File: src/rtl/alu16_pkg.sv
// Shared definitions for the 16-bit ALU issue/writeback controller.
// Op encoding maps op[0] to ALU sel0 and op[1] to ALU sel1.
package alu16_pkg;
   localparam int WIDTH     = 16;
   localparam int NREGS     = 8;
   localparam int REG_IDX_W = $clog2(NREGS);

   typedef enum logic [1:0] {
      ALU_ADD = 2'b00,
      ALU_SUB = 2'b01,
      ALU_AND = 2'b10,
      ALU_OR  = 2'b11
   } alu_op_e;
endpackage

File: src/rtl/alu16_regfile.sv
// Register file with two combinational operand reads, a debug read and one write port.
// r0 is hard-wired to zero: writes to it are dropped and reads return 0.
module alu16_regfile #(
   parameter int WIDTH = alu16_pkg::WIDTH,
   parameter int NREGS = alu16_pkg::NREGS
) (
   input  logic                     clk,
   input  logic                     rst_n,
   input  logic                     i_we,
   input  logic [$clog2(NREGS)-1:0] i_waddr,
   input  logic [WIDTH-1:0]         i_wdata,
   input  logic [$clog2(NREGS)-1:0] i_raddr_a,
   output logic [WIDTH-1:0]         o_rdata_a,
   input  logic [$clog2(NREGS)-1:0] i_raddr_b,
   output logic [WIDTH-1:0]         o_rdata_b,
   input  logic [$clog2(NREGS)-1:0] i_dbg_raddr,
   output logic [WIDTH-1:0]         o_dbg_rdata
);
   import alu16_pkg::*;

   logic [WIDTH-1:0] r_mem [NREGS];

   always_ff @(posedge clk or negedge rst_n) begin
      if (!rst_n) begin
         for (int i = 0; i < NREGS; i++) r_mem[i] <= '0;
      end else if (i_we && (i_waddr != '0)) begin
         r_mem[i_waddr] <= i_wdata;
      end
   end

   assign o_rdata_a   = (i_raddr_a   == '0) ? '0 : r_mem[i_raddr_a];
   assign o_rdata_b   = (i_raddr_b   == '0) ? '0 : r_mem[i_raddr_b];
   assign o_dbg_rdata = (i_dbg_raddr == '0) ? '0 : r_mem[i_dbg_raddr];
endmodule

File: src/rtl/alu16_issue_ctrl.sv
// Two-stage issue/writeback controller around an external combinational 16-bit ALU.
// ID reads operands (with EX->ID forwarding), EX drives the ALU, WB holds the result under backpressure.
module alu16_issue_ctrl #(
   parameter int WIDTH = alu16_pkg::WIDTH,
   parameter int NREGS = alu16_pkg::NREGS
) (
   input  logic                     clk,
   input  logic                     rst_n,
   input  logic                     instr_valid,
   output logic                     instr_ready,
   input  logic [1:0]               instr_op,
   input  logic [$clog2(NREGS)-1:0] instr_rd,
   input  logic [$clog2(NREGS)-1:0] instr_rs1,
   input  logic [$clog2(NREGS)-1:0] instr_rs2,
   input  logic                     instr_imm_en,
   input  logic [WIDTH-1:0]         instr_imm,
   output logic [WIDTH-1:0]         alu_a,
   output logic [WIDTH-1:0]         alu_b,
   output logic                     alu_sel0,
   output logic                     alu_sel1,
   input  logic [WIDTH-1:0]         alu_out,
   output logic                     wb_valid,
   input  logic                     wb_ready,
   output logic [$clog2(NREGS)-1:0] wb_rd,
   output logic [WIDTH-1:0]         wb_data,
   output logic                     wb_zero,
   input  logic [$clog2(NREGS)-1:0] dbg_raddr,
   output logic [WIDTH-1:0]         dbg_rdata
);
   import alu16_pkg::*;

   localparam int IDX_W = $clog2(NREGS);

   logic             r_ex_valid;
   logic [WIDTH-1:0] r_ex_a;
   logic [WIDTH-1:0] r_ex_b;
   alu_op_e          r_ex_op;
   logic [IDX_W-1:0] r_ex_rd;
   logic             r_wb_valid;
   logic [IDX_W-1:0] r_wb_rd;
   logic [WIDTH-1:0] r_wb_data;
   logic             r_wb_zero;

   logic             w_wb_adv;
   logic             w_ex_adv;
   logic             w_accept;
   logic             w_fwd_a;
   logic             w_fwd_b;
   logic [WIDTH-1:0] w_rf_a;
   logic [WIDTH-1:0] w_rf_b;
   logic [WIDTH-1:0] w_opa;
   logic [WIDTH-1:0] w_opb;

   assign w_wb_adv    = !r_wb_valid || wb_ready;
   assign w_ex_adv    = r_ex_valid && w_wb_adv;
   assign instr_ready = !r_ex_valid || w_wb_adv;
   assign w_accept    = instr_valid && instr_ready;

   alu16_regfile #(.WIDTH(WIDTH), .NREGS(NREGS)) u_regfile (
      .clk         (clk),
      .rst_n       (rst_n),
      .i_we        (w_ex_adv),
      .i_waddr     (r_ex_rd),
      .i_wdata     (alu_out),
      .i_raddr_a   (instr_rs1),
      .o_rdata_a   (w_rf_a),
      .i_raddr_b   (instr_rs2),
      .o_rdata_b   (w_rf_b),
      .i_dbg_raddr (dbg_raddr),
      .o_dbg_rdata (dbg_rdata)
   );

   // The result leaving EX this edge is not yet in the register file, so bypass it.
   assign w_fwd_a = w_ex_adv && (r_ex_rd != '0) && (r_ex_rd == instr_rs1);
   assign w_fwd_b = w_ex_adv && (r_ex_rd != '0) && (r_ex_rd == instr_rs2) && !instr_imm_en;
   assign w_opa   = w_fwd_a ? alu_out : w_rf_a;
   assign w_opb   = instr_imm_en ? instr_imm : (w_fwd_b ? alu_out : w_rf_b);

   // ID -> EX
   always_ff @(posedge clk or negedge rst_n) begin
      if (!rst_n) begin
         r_ex_valid <= 1'b0;
         r_ex_a     <= '0;
         r_ex_b     <= '0;
         r_ex_op    <= ALU_ADD;
         r_ex_rd    <= '0;
      end else if (w_accept) begin
         r_ex_valid <= 1'b1;
         r_ex_a     <= w_opa;
         r_ex_b     <= w_opb;
         r_ex_op    <= alu_op_e'(instr_op);
         r_ex_rd    <= instr_rd;
      end else if (w_ex_adv) begin
         r_ex_valid <= 1'b0;
      end
   end

   assign alu_a    = r_ex_valid ? r_ex_a : '0;
   assign alu_b    = r_ex_valid ? r_ex_b : '0;
   assign alu_sel0 = r_ex_valid & r_ex_op[0];
   assign alu_sel1 = r_ex_valid & r_ex_op[1];

   // EX -> WB
   always_ff @(posedge clk or negedge rst_n) begin
      if (!rst_n) begin
         r_wb_valid <= 1'b0;
         r_wb_rd    <= '0;
         r_wb_data  <= '0;
         r_wb_zero  <= 1'b0;
      end else if (w_ex_adv) begin
         r_wb_valid <= 1'b1;
         r_wb_rd    <= r_ex_rd;
         r_wb_data  <= alu_out;
         r_wb_zero  <= (alu_out == '0);
      end else if (r_wb_valid && wb_ready) begin
         r_wb_valid <= 1'b0;
      end
   end

   assign wb_valid = r_wb_valid;
   assign wb_rd    = r_wb_rd;
   assign wb_data  = r_wb_data;
   assign wb_zero  = r_wb_zero;
endmodule

File: config.mk
export PLATFORM = asap7
export DESIGN_NAME = alu16_issue_ctrl
export DESIGN_NICKNAME = d
export VERILOG_FILES = /design/src/rtl/alu16_pkg.sv /design/src/rtl/alu16_regfile.sv /design/src/rtl/alu16_issue_ctrl.sv
export SDC_FILE = /design/constraint.sdc
export NUM_CORES = 1
export LEC_CHECK = 0
export BUFFER_PORTS_ARGS = -buffer_cell BUFx2_ASAP7_75t_R
export CAP_MARGIN = 20
export CORE_MARGIN = 0.5
export CORE_UTILIZATION = 60
export CORNER = TC
export DETAILED_ROUTE_END_ITERATION = 6
export PLACE_DENSITY = 0.83
export SETUP_SLACK_MARGIN = 2.0
export SLEW_MARGIN = 20
export SYNTH_ARGS = -nofsm -noshare
export SYNTH_HDL_FRONTEND = slang
export SYNTH_SLANG_ARGS = --single-unit
File: constraint.sdc
# times in ps, capacitances in fF
create_clock -name clk -period 360 [get_ports clk]
set_input_delay 18 -clock clk [delete_from_list [all_inputs] [get_ports clk]]
set_output_delay 18 -clock clk [all_outputs]
set_load 3 [all_outputs]
After elaboration in Yosys (flattened, before gate mapping)
Cells that the tools add are included.

Flip-flop bits (word level): 187. Word-level logic and storage cells: 74.

Magnitude comparators: 5. Eq/ne operators: 2. Muxes and demuxes: 24. Bitwise logic cells: 6. Reduce and logical (&&, ||, !) cells: 20.

Operators by type and width (count): 16-bit 2-to-1 mux (15); 16-bit binary-select mux with 3-bit select (3); 128-bit bitwise mux (1); 16-bit demux with 3-bit select (1); 4-bit greater-or-equal comparator (second input constant) (4); 16-bit logical NOT (1); 3-bit inverter with 4-bit output (4); 3-bit logical NOT (3); 1-bit logical AND (8); 3-bit == test (2); 4-bit by 1-bit less-than comparator with 1-bit output (second input constant) (1); 1-bit 2-to-1 mux (4); 2-bit nonzero test (2); 1-bit logical NOT (3); 3-bit nonzero test (1); 1-bit AND (2); 1-bit logical OR (2).

Longest topological paths before layout
Gate-level depths: netlist of run 1.

Depth in word-level cells: 8. Gate-level depth with buffers: 8. Gate-level depth less buffers: 5.

Hierarchy
A second synthesis of run 1 with hierarchy kept.

Cells, all modules: 1339. Area total of the unflattened synthesis: 178.036 um^2.

By module, submodules not included: alu16_regfile (times used 1, cells an instance 940, area an instance 125.505 um^2, sequential area each 42.457 um^2); alu16_issue_ctrl (times used 1, cells an instance 399, area an instance 52.532 um^2, sequential area each 22.366 um^2).

Worst setup path after synthesis of run 1
No wires, ideal clock.

Kind: register to register. From: register r_wb_valid (netlist: wb_valid). To: register u_regfile.r_mem[11] (netlist name). Library setup time: 18.8 ps. Data arrival time: 268.9 ps. Setup slack: 72.3 ps. Cell stages (with the launch flop): 8. Path buffers: 2. Cell sequence: DFFASRHQNx1 NOR2x2 OR2x2 BUFx6f OR4x1 BUFx3 NAND2x1 OA21x2.

Longest elaborated chain between the ends: 4.

RTL lines: start, declared (RTL line alu16_issue_ctrl.sv:39) `logic r_wb_valid;`; start signal, assigned (RTL line alu16_issue_ctrl.sv:106) `r_wb_valid <= 1'b0;`; start signal, assigned (RTL line alu16_issue_ctrl.sv:111) `r_wb_valid <= 1'b1;`; start signal, assigned (RTL line alu16_issue_ctrl.sv:116) `r_wb_valid <= 1'b0;`; 1-bit logical NOT (RTL line alu16_issue_ctrl.sv:54) `assign w_wb_adv = !r_wb_valid || wb_ready;`; 1-bit logical OR (RTL line alu16_issue_ctrl.sv:54); 1-bit logical AND (RTL line alu16_issue_ctrl.sv:55) `assign w_ex_adv = r_ex_valid && w_wb_adv;`; 1-bit logical AND (RTL line alu16_regfile.sv:26) `end else if (i_we && (i_waddr != '0)) begin`; end signal, assigned by index (RTL line alu16_regfile.sv:27) `r_mem[i_waddr] <= i_wdata;`; end, declared (RTL line alu16_regfile.sv:21) `logic [WIDTH-1:0] r_mem [NREGS];`.

Every way passes these cells. A chain may end at the register's enable or synchronous reset.

Worst setup path after layout of run 1
From: register r_ex_valid. To: output port alu_a[14].

Longest elaborated chain between the ends: 1.

RTL lines: start, declared (RTL line alu16_issue_ctrl.sv:34) `logic r_ex_valid;`; start signal, assigned (RTL line alu16_issue_ctrl.sv:82) `r_ex_valid <= 1'b0;`; start signal, assigned (RTL line alu16_issue_ctrl.sv:88) `r_ex_valid <= 1'b1;`; start signal, assigned (RTL line alu16_issue_ctrl.sv:94) `r_ex_valid <= 1'b0;`; 16-bit 2-to-1 mux (RTL line alu16_issue_ctrl.sv:98) `assign alu_a = r_ex_valid ? r_ex_a : '0;`; end, declared (RTL line alu16_issue_ctrl.sv:17) `output logic [WIDTH-1:0] alu_a,`.

Every way passes these cells.

==> results of run 1 <==
==> per-layer routing <==
metal	share of wire, %	up-vias	GRT usage [%]
M1	-	4878	-
M2	34	7173	42.0
M3	45	1246	29.9
M4	19	95	5.64
M5	1.5	2	2.20
M6	0.074	0	0
M7	0	-	0
==> worst paths after layout <==
kind	to	slack (ps)	cells after the start
max in group asynchronous	r_ex_rd[1]	290	5
setup / recovery	alu_a[14]	22	3
hold reg to reg	wb_zero	57	1
hold / removal	u_regfile.r_mem[92]	4	5
setup reg to reg	u_regfile.r_mem[25]	44	6
min in group clk	r_ex_op[0]	4	5
==> cells in the mapped netlist <==
cell type | number | share of area (%)
OAI21x1 | 17 | 1.2
NOR2x1 | 84 | 4.4
OR5x1 | 1 | 0.070
XNOR2x2 | 3 | 0.29
TIEHIx1 | 1 | 0.026
BUFx3 | 19 | 1.0
NAND2x1 | 243 | 13
DFFASRHQNx1 | 171 | 39
AO221x1 | 16 | 1.4
BUFx6f | 7 | 0.62
NOR2x2 | 1 | 0.088
AO32x1 | 16 | 1.1
OA211x2 | 160 | 11
OR4x1 | 8 | 0.49
OR2x2 | 2 | 0.11
BUFx4f | 2 | 0.14
AND2x2 | 19 | 1.0
AND4x1 | 2 | 0.12
OR3x1 | 75 | 4.0
BUFx2 | 93 | 4.1
XNOR2x1 | 3 | 0.32
INVx1 | 129 | 3.4
AO21x1 | 100 | 5.3
OA21x2 | 118 | 7.3
AND3x1 | 5 | 0.26
OA31x2 | 1 | 0.13
==> layout by cell type, fill, tap and decap left out, types with 3 or more instances in the layout <==
cell	netlist	routed
NAND2x1	243	243
AO221x1	16	16
DFFASRHQNx1	171	171
NOR2x1	84	84
BUFx6f	7	12
BUFx10	0	17
BUFx3	19	20
INVx6	0	7
AO21x1	100	100
BUFx2	93	224
TIEHIx1	1	171
AO32x1	16	16
OAI21x1	17	17
AND2x2	19	19
OR3x1	75	75
OA21x2	118	118
OA211x2	160	160
INVx1	129	129
XNOR2x2	3	3
OR4x1	8	8
AND3x1	5	5
XNOR2x1	3	3
==> critical path, cell delays in order (launching register included) <==
cell         delay (ps)
DFFASRHQNx1          86
BUFx3                72
NOR2x1               30
BUFx2                31
==> metrics by stage <==
| stage | cell area [um2] | hold WS, ps |
|---|---|---|
| final | 193 | 3.75 |
| after global routing | 193 | 0.179 |
| after CTS | 193 | 0.377 |
| after detailed placement | 179 | 35.6 |
| after global placement | 179 | 35.2 |
| after floorplan | 173 | -3.16 |
==> sequential cells by signal, indices dropped and copies added (netlist names), 2 cells and up <==
| register | count |
|---|---|
| r_ex_a | 16 |
| r_ex_op | 2 |
| u_regfile.r_mem | 112 |
| wb_rd | 3 |
| r_ex_rd | 3 |
| wb_data | 16 |
| r_ex_b | 16 |
==> area by class of cell <==
cell class              instances  area share [%]
clock buffers                  19            1.94
clock inverters                13            1.02
inverters                     129            2.93
multi-input cells             874            44.4
flip-flops and latches        171            33.6
well taps                     122            1.85
tie cells                     171            3.88
repair buffers                257            10.3
==> where the power goes <==
group          internal (W)  switching [W]  total [W]
Clock              0.000241       0.000252   0.000493
Sequential         0.000841       0.000238    0.00108
Combinational      0.000584       0.000480    0.00106
Total               0.00167       0.000969    0.00264
==> logic make-up after synthesis <==
| kind of cell | count (synthesis) | synth area share [%] |
|---|---|---|
| buffers and inverters | 250 | 9.25 |
| other | 1 | 0.0264 |
| AOI/OAI and AO/OA | 428 | 27.7 |
| DFF | 171 | 39.1 |
| xor gates and xnor gates | 6 | 0.607 |
| and+or+nand+nor | 440 | 23.4 |
==> qor.txt, run 1 <==
Status: complete, no violations
Layout Cells excl Fill: 1756
Hold Path Class: input pin to asynchronous set/reset pin
Resized Gates After CTS: 0
Setup WS post-layout: 22.3 ps
Total power: 0.00264 W
Final Hold Viols: 0
WL M3: 1850 um
Vias per inst: 7.63
Final setup TNS: 0 ps
Reg-to-reg startpoint: r_ex_rd[0]
Clk Latency, worst-skew pair: 89 ps
Clock Sink Count: 171
RSZ-0062 raised after global routing: no
Post-route ant nets: 0
Slew headroom: 49.5%
Fin. max-slew vios: 0
Crit path DAT: 320 ps
DR vias: 13400
Worst Skew: 6.69 ps
PwrDens: 13700 mW/mm2
Full die area: 311 um2
Data required, critical path: 342 ps
Static Leak: 129 nW
Synth Register Bits: 171
Layout Utilization: 70.6%
DP Wirelength: 2700 um
Max_cap viols: 0
Slew @ Worst Pin: 162 ps
First-pass GRT wire length: 6220 um
Die Wd: 17.6 um
Clk root buf: BUFx4
Clock Path Buffers: 2
DRC marker count from the first detailed-route iteration: 412
Worst vdd ir: 6.15 mV
Gr usage total: 16.1%
Port bufs: 122
Inst Count DP: 1619
Post-CTS Setup Inserts: 0
Ant. Diodes: 0
Syn Inst Count: 1296
M4 wire len: 760 um
Pre-antenna DRT Iters: 4
Multi-input logic area: 85.6 um2
Final #Nets: 1672
Yosys Warn Count: 1
Tcrit/Tclk final: 93.8%
Row Count: 61
WL per Instance: 2.32 um
Final period demand of the worst path: 338 ps
FF/Latch Area: 64.8 um2
Dpl ws: 55.8 ps
Total Wirelength: 4070 um
Area added between synthesis and finish: 16.3%
Core area: 273 um2
Global route overflow: 0
Placer congestion estimate: 0.612
Post-Syn Area: 166 um2
Largest net degree at the start of global routing: 60
Worst Path Class, Setup: flop to output pin
Die Height: 17.6 um
Hold_buf cts: 104
CP Max Fanout: 34
Remaining DRCs: 0
Startpoint Class: flop
Crit. Startpoint: r_ex_valid
Initial Utilization: 60.7%
Vias in the first global route: 11800
Max Freq: 2.96 GHz
Total CTS buffers: 17
Synthesized area per cell: 0.128 um2
CTS tree: built
Clk pin slew, worst setup/hold paths: 18 ps
Setup crit end kind: output pin
DRT M2 WL: 1400 um
Ports: 123
Synth unique cells: 26
Share of layout cells above drive strength 1: 36.3%
Sequential element share of the synthesized area: 39.1%
H-tree depth: 4
Final setup violating endpoints: 0
Fillers: 1438
Power figures use the tool's default switching activity.
==> run 2: changes to the inputs <==
--- a/config.mk
+++ b/config.mk
@@ -7,13 +7,15 @@
 export LEC_CHECK = 0
 export BUFFER_PORTS_ARGS = -buffer_cell BUFx2_ASAP7_75t_R
 export CAP_MARGIN = 20
+export CELL_PAD_IN_SITES_DETAIL_PLACEMENT = 0
+export CELL_PAD_IN_SITES_GLOBAL_PLACEMENT = 1
 export CORE_MARGIN = 0.5
-export CORE_UTILIZATION = 60
+export CORE_UTILIZATION = 48
 export CORNER = TC
 export DETAILED_ROUTE_END_ITERATION = 6
-export PLACE_DENSITY = 0.83
+export PLACE_DENSITY = 0.84
 export SETUP_SLACK_MARGIN = 2.0
-export SLEW_MARGIN = 20
+export SLEW_MARGIN = 5
 export SYNTH_ARGS = -nofsm -noshare
 export SYNTH_HDL_FRONTEND = slang
 export SYNTH_SLANG_ARGS = --single-unit
==> run 2 against run 1 <==
Worst hold slack lost 0.27 ps. Fmax is 0.45% lower. Clock power is essentially flat. Final area rose by 0.66%. Largest cell class unchanged. First-iteration DRC count grew 0.97%. Register-to-register slack got worse by 4 ps. Core utilization is 14 points lower. Via count grew 0.39%.
==> qor.txt, run 2 (same netlist as run 1, synthesis figures left out) <==
Area added between synthesis and finish: 17.0%
Total Wirelength: 4250 um (+4.6%)
Startpoint Class: flop
Total CTS buffers: 17 (unchanged)
Slew @ Worst Pin: 253 ps (+90.9 ps)
CTS tree: built
H-tree depth: 4 (unchanged)
Slew headroom: 21.1% (-28 points)
Status: complete, no violations
Pre-antenna DRT Iters: 6 (+2)
Die Wd: 19.6 um (+11%)
Crit. Startpoint: r_ex_valid
Cell Chain, Critical Path: BUFx3 -> NOR2x1 -> BUFx2
Vias in the first global route: 11500 (-2.9%)
Seq pwr share: 40.9% (about the same)
Data required, critical path: 342 ps (about the same)
Ports: 123 (unchanged)
Remaining DRCs: 0 (unchanged)
DRC marker count from the first detailed-route iteration: 416 (+0.97%)
Resized Gates After CTS: 0 (unchanged)
Clk pin slew, worst setup/hold paths: 19 ps (about the same)
Max_cap viols: 0 (unchanged)
DR vias: 13400 (+0.39%)
Row Count: 68 (+11%)
Max Freq: 2.95 GHz (-0.45%)
RSZ-0062 raised after global routing: no
Biggest register: u_regfile.r_mem
Most frequent cells in the layout: NAND2x1, BUFx2, DFFASRHQNx1, TIEHIx1, OA211x2
Worst path max stage delay: 87 ps (about the same)
Reg-to-reg startpoint: r_ex_rd[0]
Clk Latency, worst-skew pair: 88 ps (about the same)
Clock Path Buffers: 2 (unchanged)
P_int: 0.00166 W (-0.49%)
Worst Skew: 6.41 ps (-0.275 ps)
Post-route ant nets: 0 (unchanged)
Dpl ws: 51.9 ps (-3.89 ps)
Final #Nets: 1672 (unchanged)
WL per Instance: 2.40 um (+3.7%)
Post-CTS Setup Inserts: 0 (unchanged)
Share of layout cells above drive strength 1: 36.3% (unchanged)
Static Leak: 129 nW (about the same)
Hold Path Class: input pin to flop
Clock Sink Count: 171 (unchanged)
Hold Crit Start: instr_op[0]
Core area: 340 um2 (+25%)
Die Height: 19.6 um (+11%)
R2R depth: 5 (-1)
Vias per inst: 7.60 (-0.41%)
Clk pwr share: 18.6% (about the same)
First-pass GRT wire length: 6480 um (+4.2%)
DP Wirelength: 2770 um (+2.6%)
Most common cell after layout, fill and taps aside: NAND2x1
Ant. Diodes: 0 (unchanged)
Worst hold stages: 5
Largest net degree at the start of global routing: 73 (+22%)
Setup crit end kind: output pin
Tcrit/Tclk final: 94.2% (+0.42 points)
Slowest-stage cell, CP: DFFASRHQNx1
Crit path DAT: 321 ps (+2 ps)
Initial Utilization: 48.8% (-12 points)
Global route overflow: 0 (unchanged)
Fillers: 1925 (+34%)
Final period demand of the worst path: 339 ps (+1.52 ps)
Combinational share of power: 40.5% (about the same)
Setup WS post-layout: 20.8 ps (-1.52 ps)
Final setup TNS: 0 ps (unchanged)
Clk root buf: BUFx4
Final setup violating endpoints: 0 (unchanged)
Port bufs: 122 (unchanged)
Final Hold Viols: 0 (unchanged)
Placer congestion estimate: 0.598 (-2.3%)
Fin. max-slew vios: 0 (unchanged)
Hold_buf cts: 105 (+0.96%)
Worst vdd ir: 3.79 mV (-38%)
Switching pwr: 0.000975 W (+0.53%)
Full die area: 384 um2 (+24%)
Multi-input logic area: 85.6 um2 (unchanged)
FF/Latch Area: 64.8 um2 (unchanged)
Largest register FFs: 112 (unchanged)
CP Max Fanout: 34 (unchanged)
Gr usage total: 13.4% (-2.7 points)
PwrDens: 13600 mW/mm2 (-0.76%)
Worst Path Class, Setup: flop to output pin
Switching share of power: 37.0% (+0.24 points)
-- run 2: cell count changes in the layout (fill, tap and decap cells not counted), sizes merged --
cell,change
CKINVDC,+4
INV,-4
-- run 2: power by group through the flow --
stage / registers [W] / clock network [W] / logic [W]
after CTS: 0.00107 / 0.000494 / 0.00106
after global placement: 0.00109 / 0 / 0.00102
final: 0.00108 / 0.000491 / 0.00107
after detailed placement: 0.00109 / 0 / 0.00103
after global routing: 0.00109 / 0.000510 / 0.00111
after floorplan: 0.00105 / 0 / 0.000895
-- run 2: worst max-delay path: cells and delay by family, from the launching register on --
kind | cells | cell delay (ps)
buffers and inverters | 2 | 103
flip-flops | 1 | 87
AND/OR/NAND/NOR | 1 | 29
-- run 2: layer usage --
| metal | share of wire [%] | up-vias | track usage [%] | wire length [um] |
|---|---|---|---|---|
| M1 | - | 4878 | - | - |
| M2 | 41 | 7391 | 36.8 | 1740 |
| M3 | 43 | 1089 | 23.4 | 1840 |
| M4 | 14 | 86 | 4.28 | 603 |
| M5 | 1.6 | 2 | 1.88 | 70 |
| M6 | 0.047 | 0 | 0 | 2 |
| M7 | 0 | - | 0 | 0 |
-- run 2: cell type report --
class / instances / share of cell area (%)
tap: 136 / 2.04
tie: 171 / 3.86
clock inverter: 13 / 1.44
clock buffer: 19 / 1.86
sequential: 171 / 33.4
inverter: 129 / 2.91
multi-input combinational: 874 / 44.1
timing repair buffer: 257 / 10.4
-- run 2: through the flow --
stage               hold slack (ps)  total power, W  utilization [%]  std cells  cell area, um2
finish                         3.48         0.00263             57.0       1770             194
CTS                           0.396         0.00262             57.0       1769             194
floorplan                     -3.16         0.00195                -       1466             173
global placement               40.1         0.00211             52.9       1632             180
global route                   1.10         0.00271             57.0       1770             194
detailed placement             40.5         0.00212             52.9       1632             180
-- run 2: path summary, 6_finish.rpt --
path                                        to  slack (ps)
max                                  alu_a[13]          21
min in group asynchronous  u_regfile.r_mem[43]           6
min                                 r_ex_op[0]           3
min reg2reg                            wb_zero          57
max in group asynchronous  u_regfile.r_mem[80]         241
max reg2reg                          r_ex_a[9]          40
==> run 3: changes to the inputs <==
--- a/config.mk
+++ b/config.mk
@@ -10,10 +10,10 @@
 export CELL_PAD_IN_SITES_DETAIL_PLACEMENT = 0
 export CELL_PAD_IN_SITES_GLOBAL_PLACEMENT = 1
 export CORE_MARGIN = 0.5
-export CORE_UTILIZATION = 48
+export CORE_UTILIZATION = 41
 export CORNER = TC
 export DETAILED_ROUTE_END_ITERATION = 6
-export PLACE_DENSITY = 0.84
+export PLACE_DENSITY = 0.72
 export SETUP_SLACK_MARGIN = 2.0
 export SLEW_MARGIN = 5
 export SYNTH_ARGS = -nofsm -noshare
==> run 3 against run 2 <==
Register-to-register slack improved by 4 ps. Die area up 16%. Sequential cell count is the same. Worst hold slack gained 4.3 ps.
==> qor.txt, run 3 (same netlist as run 1, synthesis figures left out) <==
Ports: 123 (unchanged)
Slowest-stage cell, CP: DFFASRHQNx1
Final setup violating endpoints: 0 (unchanged)
Max_cap viols: 0 (unchanged)
Worst vdd ir: 4.35 mV (+15%)
Max Freq: 3.07 GHz (+4.3%)
CP Max Fanout: 34 (unchanged)
M4 wire len: 528 um (-12%)
Largest net degree at the start of global routing: 78 (+6.8%)
Clk Latency, worst-skew pair: 88 ps (about the same)
Vias per inst: 7.49 (-1.4%)
FF/Latch Area: 64.8 um2 (unchanged)
DRC marker count from the first detailed-route iteration: 403 (-3.1%)
Remaining DRCs: 0 (unchanged)
Clock Path Buffers: 2 (unchanged)
Placer congestion estimate: 0.601 (+0.55%)
Total Wirelength: 4480 um (+5.2%)
Slew headroom: 22.1% (+1.0 points)
Core area: 400 um2 (+18%)
Data required, critical path: 342 ps (about the same)
Total CTS buffers: 17 (unchanged)
Final Hold Viols: 0 (unchanged)
Die Wd: 21.1 um (+7.8%)
Vias in the first global route: 11600 (+0.83%)
Row Count: 74 (+8.8%)
DRT M2 WL: 1940 um (+12%)
Final #Nets: 1675 (+0.18%)
Clk root buf: BUFx4
Ant. Diodes: 0 (unchanged)
Most frequent cells in the layout: NAND2x1, BUFx2, DFFASRHQNx1, TIEHIx1, OA211x2
Startpoint Class: flop
Area added between synthesis and finish: 16.9% (about the same)
Largest register FFs: 112 (unchanged)
Pre-antenna DRT Iters: 4 (-2)
Share of layout cells above drive strength 1: 36.4% (+0.12 points)
Crit path DAT: 307 ps (-14 ps)
Cell Chain, Critical Path: BUFx4f -> NOR2x1 -> BUFx2
H-tree depth: 4 (unchanged)
Fillers: 2174 (+13%)
WL M3: 1930 um (+4.9%)
Total power: 0.00263 W (-0.28%)
DP Wirelength: 2960 um (+6.8%)
First-pass GRT wire length: 6760 um (+4.3%)
Post-route ant nets: 0 (unchanged)
Fin. max-slew vios: 0 (unchanged)
Setup crit end kind: output pin
Static Leak: 130 nW (+0.43%)
Clk pin slew, worst setup/hold paths: 18 ps (-2 ps)
Gr usage total: 12.1% (-1.3 points)
Initial Utilization: 41.4% (-7.3 points)
WL per Instance: 2.51 um (+4.4%)
Port bufs: 122 (unchanged)
Worst Path Class, Setup: flop to output pin
Status: complete, no violations
Biggest register: u_regfile.r_mem
Hold Path Class: input pin to flop
Most common cell after layout, fill and taps aside: NAND2x1
Full die area: 446 um2 (+16%)
Worst path max stage delay: 89 ps (+2 ps)
PwrDens: 13500 mW/mm2 (-0.20%)
Slew @ Worst Pin: 249 ps (-3.31 ps)
Final period demand of the worst path: 325 ps (-13.9 ps)
Worst Skew: 5.78 ps (-0.633 ps)
DR vias: 13400 (-0.56%)
Global route overflow: 0 (unchanged)
Post-CTS Setup Inserts: 0 (unchanged)
Multi-input logic area: 85.6 um2 (unchanged)
Tcrit/Tclk final: 90.4% (-3.9 points)
RSZ-0062 raised after global routing: no
Clock Sink Count: 171 (unchanged)
Final setup TNS: 0 ps (unchanged)
Die Height: 21.1 um (+7.8%)
CTS tree: built
-- run 3: final timing paths --
check	from	to	slack [ps]	cells past startpoint
setup / recovery	r_ex_valid	alu_a[9]	35	3
hold / removal	instr_valid	r_ex_valid	8	5
setup reg to reg	wb_valid	u_regfile.r_mem[9]	44	6
hold reg to reg	wb_zero	wb_zero	56	1
max in group asynchronous	rst_n	u_regfile.r_mem[71]	225	7
min in group asynchronous	rst_n	u_regfile.r_mem[4]	17	6
-- run 3: timing repair --
action / in CTS / in global routing
hold buffers: 109 / 0
hold endpoints to repair: 245 / 0
setup endpoints to repair: 0 / 6
-- run 3: layout make-up --
type,instances,share of cell area (%)
well taps,148,2.23
tie cells,171,3.86
clock inverters,13,0.895
repair buffers,260,10.6
multi-input cells,874,44.2
clock buffers,19,1.93
inverters,129,2.91
flip-flops and latches,171,33.4
-- run 3: metal layers --
| layer | global-route usage, % | vias to the layer above | share of wire (%) |
|---|---|---|---|
| M2 | 32.7 | 7496 | 43 |
| M7 | 0 | - | 0 |
| M5 | 2.38 | 0 | 1.7 |
| M4 | 3.97 | 91 | 12 |
| M1 | - | 4884 | - |
| M3 | 21.0 | 900 | 43 |
| M6 | 0 | 0 | 0 |
-- run 3: metrics by stage --
step | area [um2] | util, % | cells | worst slack (ps) | hold WS (ps)
CTS | 194 | 48.4 | 1785 | 12.2 | 0.481
detailed placement | 180 | 45.0 | 1644 | 55.6 | 41.2
global placement | 180 | 45.0 | 1644 | 60.1 | 40.0
global route | 194 | 48.4 | 1785 | 13.0 | 0.511
floorplan | 173 | - | 1466 | 72.3 | -3.16
finish | 194 | 48.4 | 1785 | 34.7 | 7.77
-- run 3: worst max-delay path: cells and delay by family, from the launching register on --
family        cells  cell delay [ps]
buf+inv           2               91
simple gates      1               24
flops             1               89
-- run 3: power breakdown --
group	switching (W)	internal (W)	leakage, nW
logic	0.000483	0.000586	91.2
clock network	0.000243	0.000237	7.22
registers	0.000235	0.000841	31.2
total	0.000962	0.00166	130
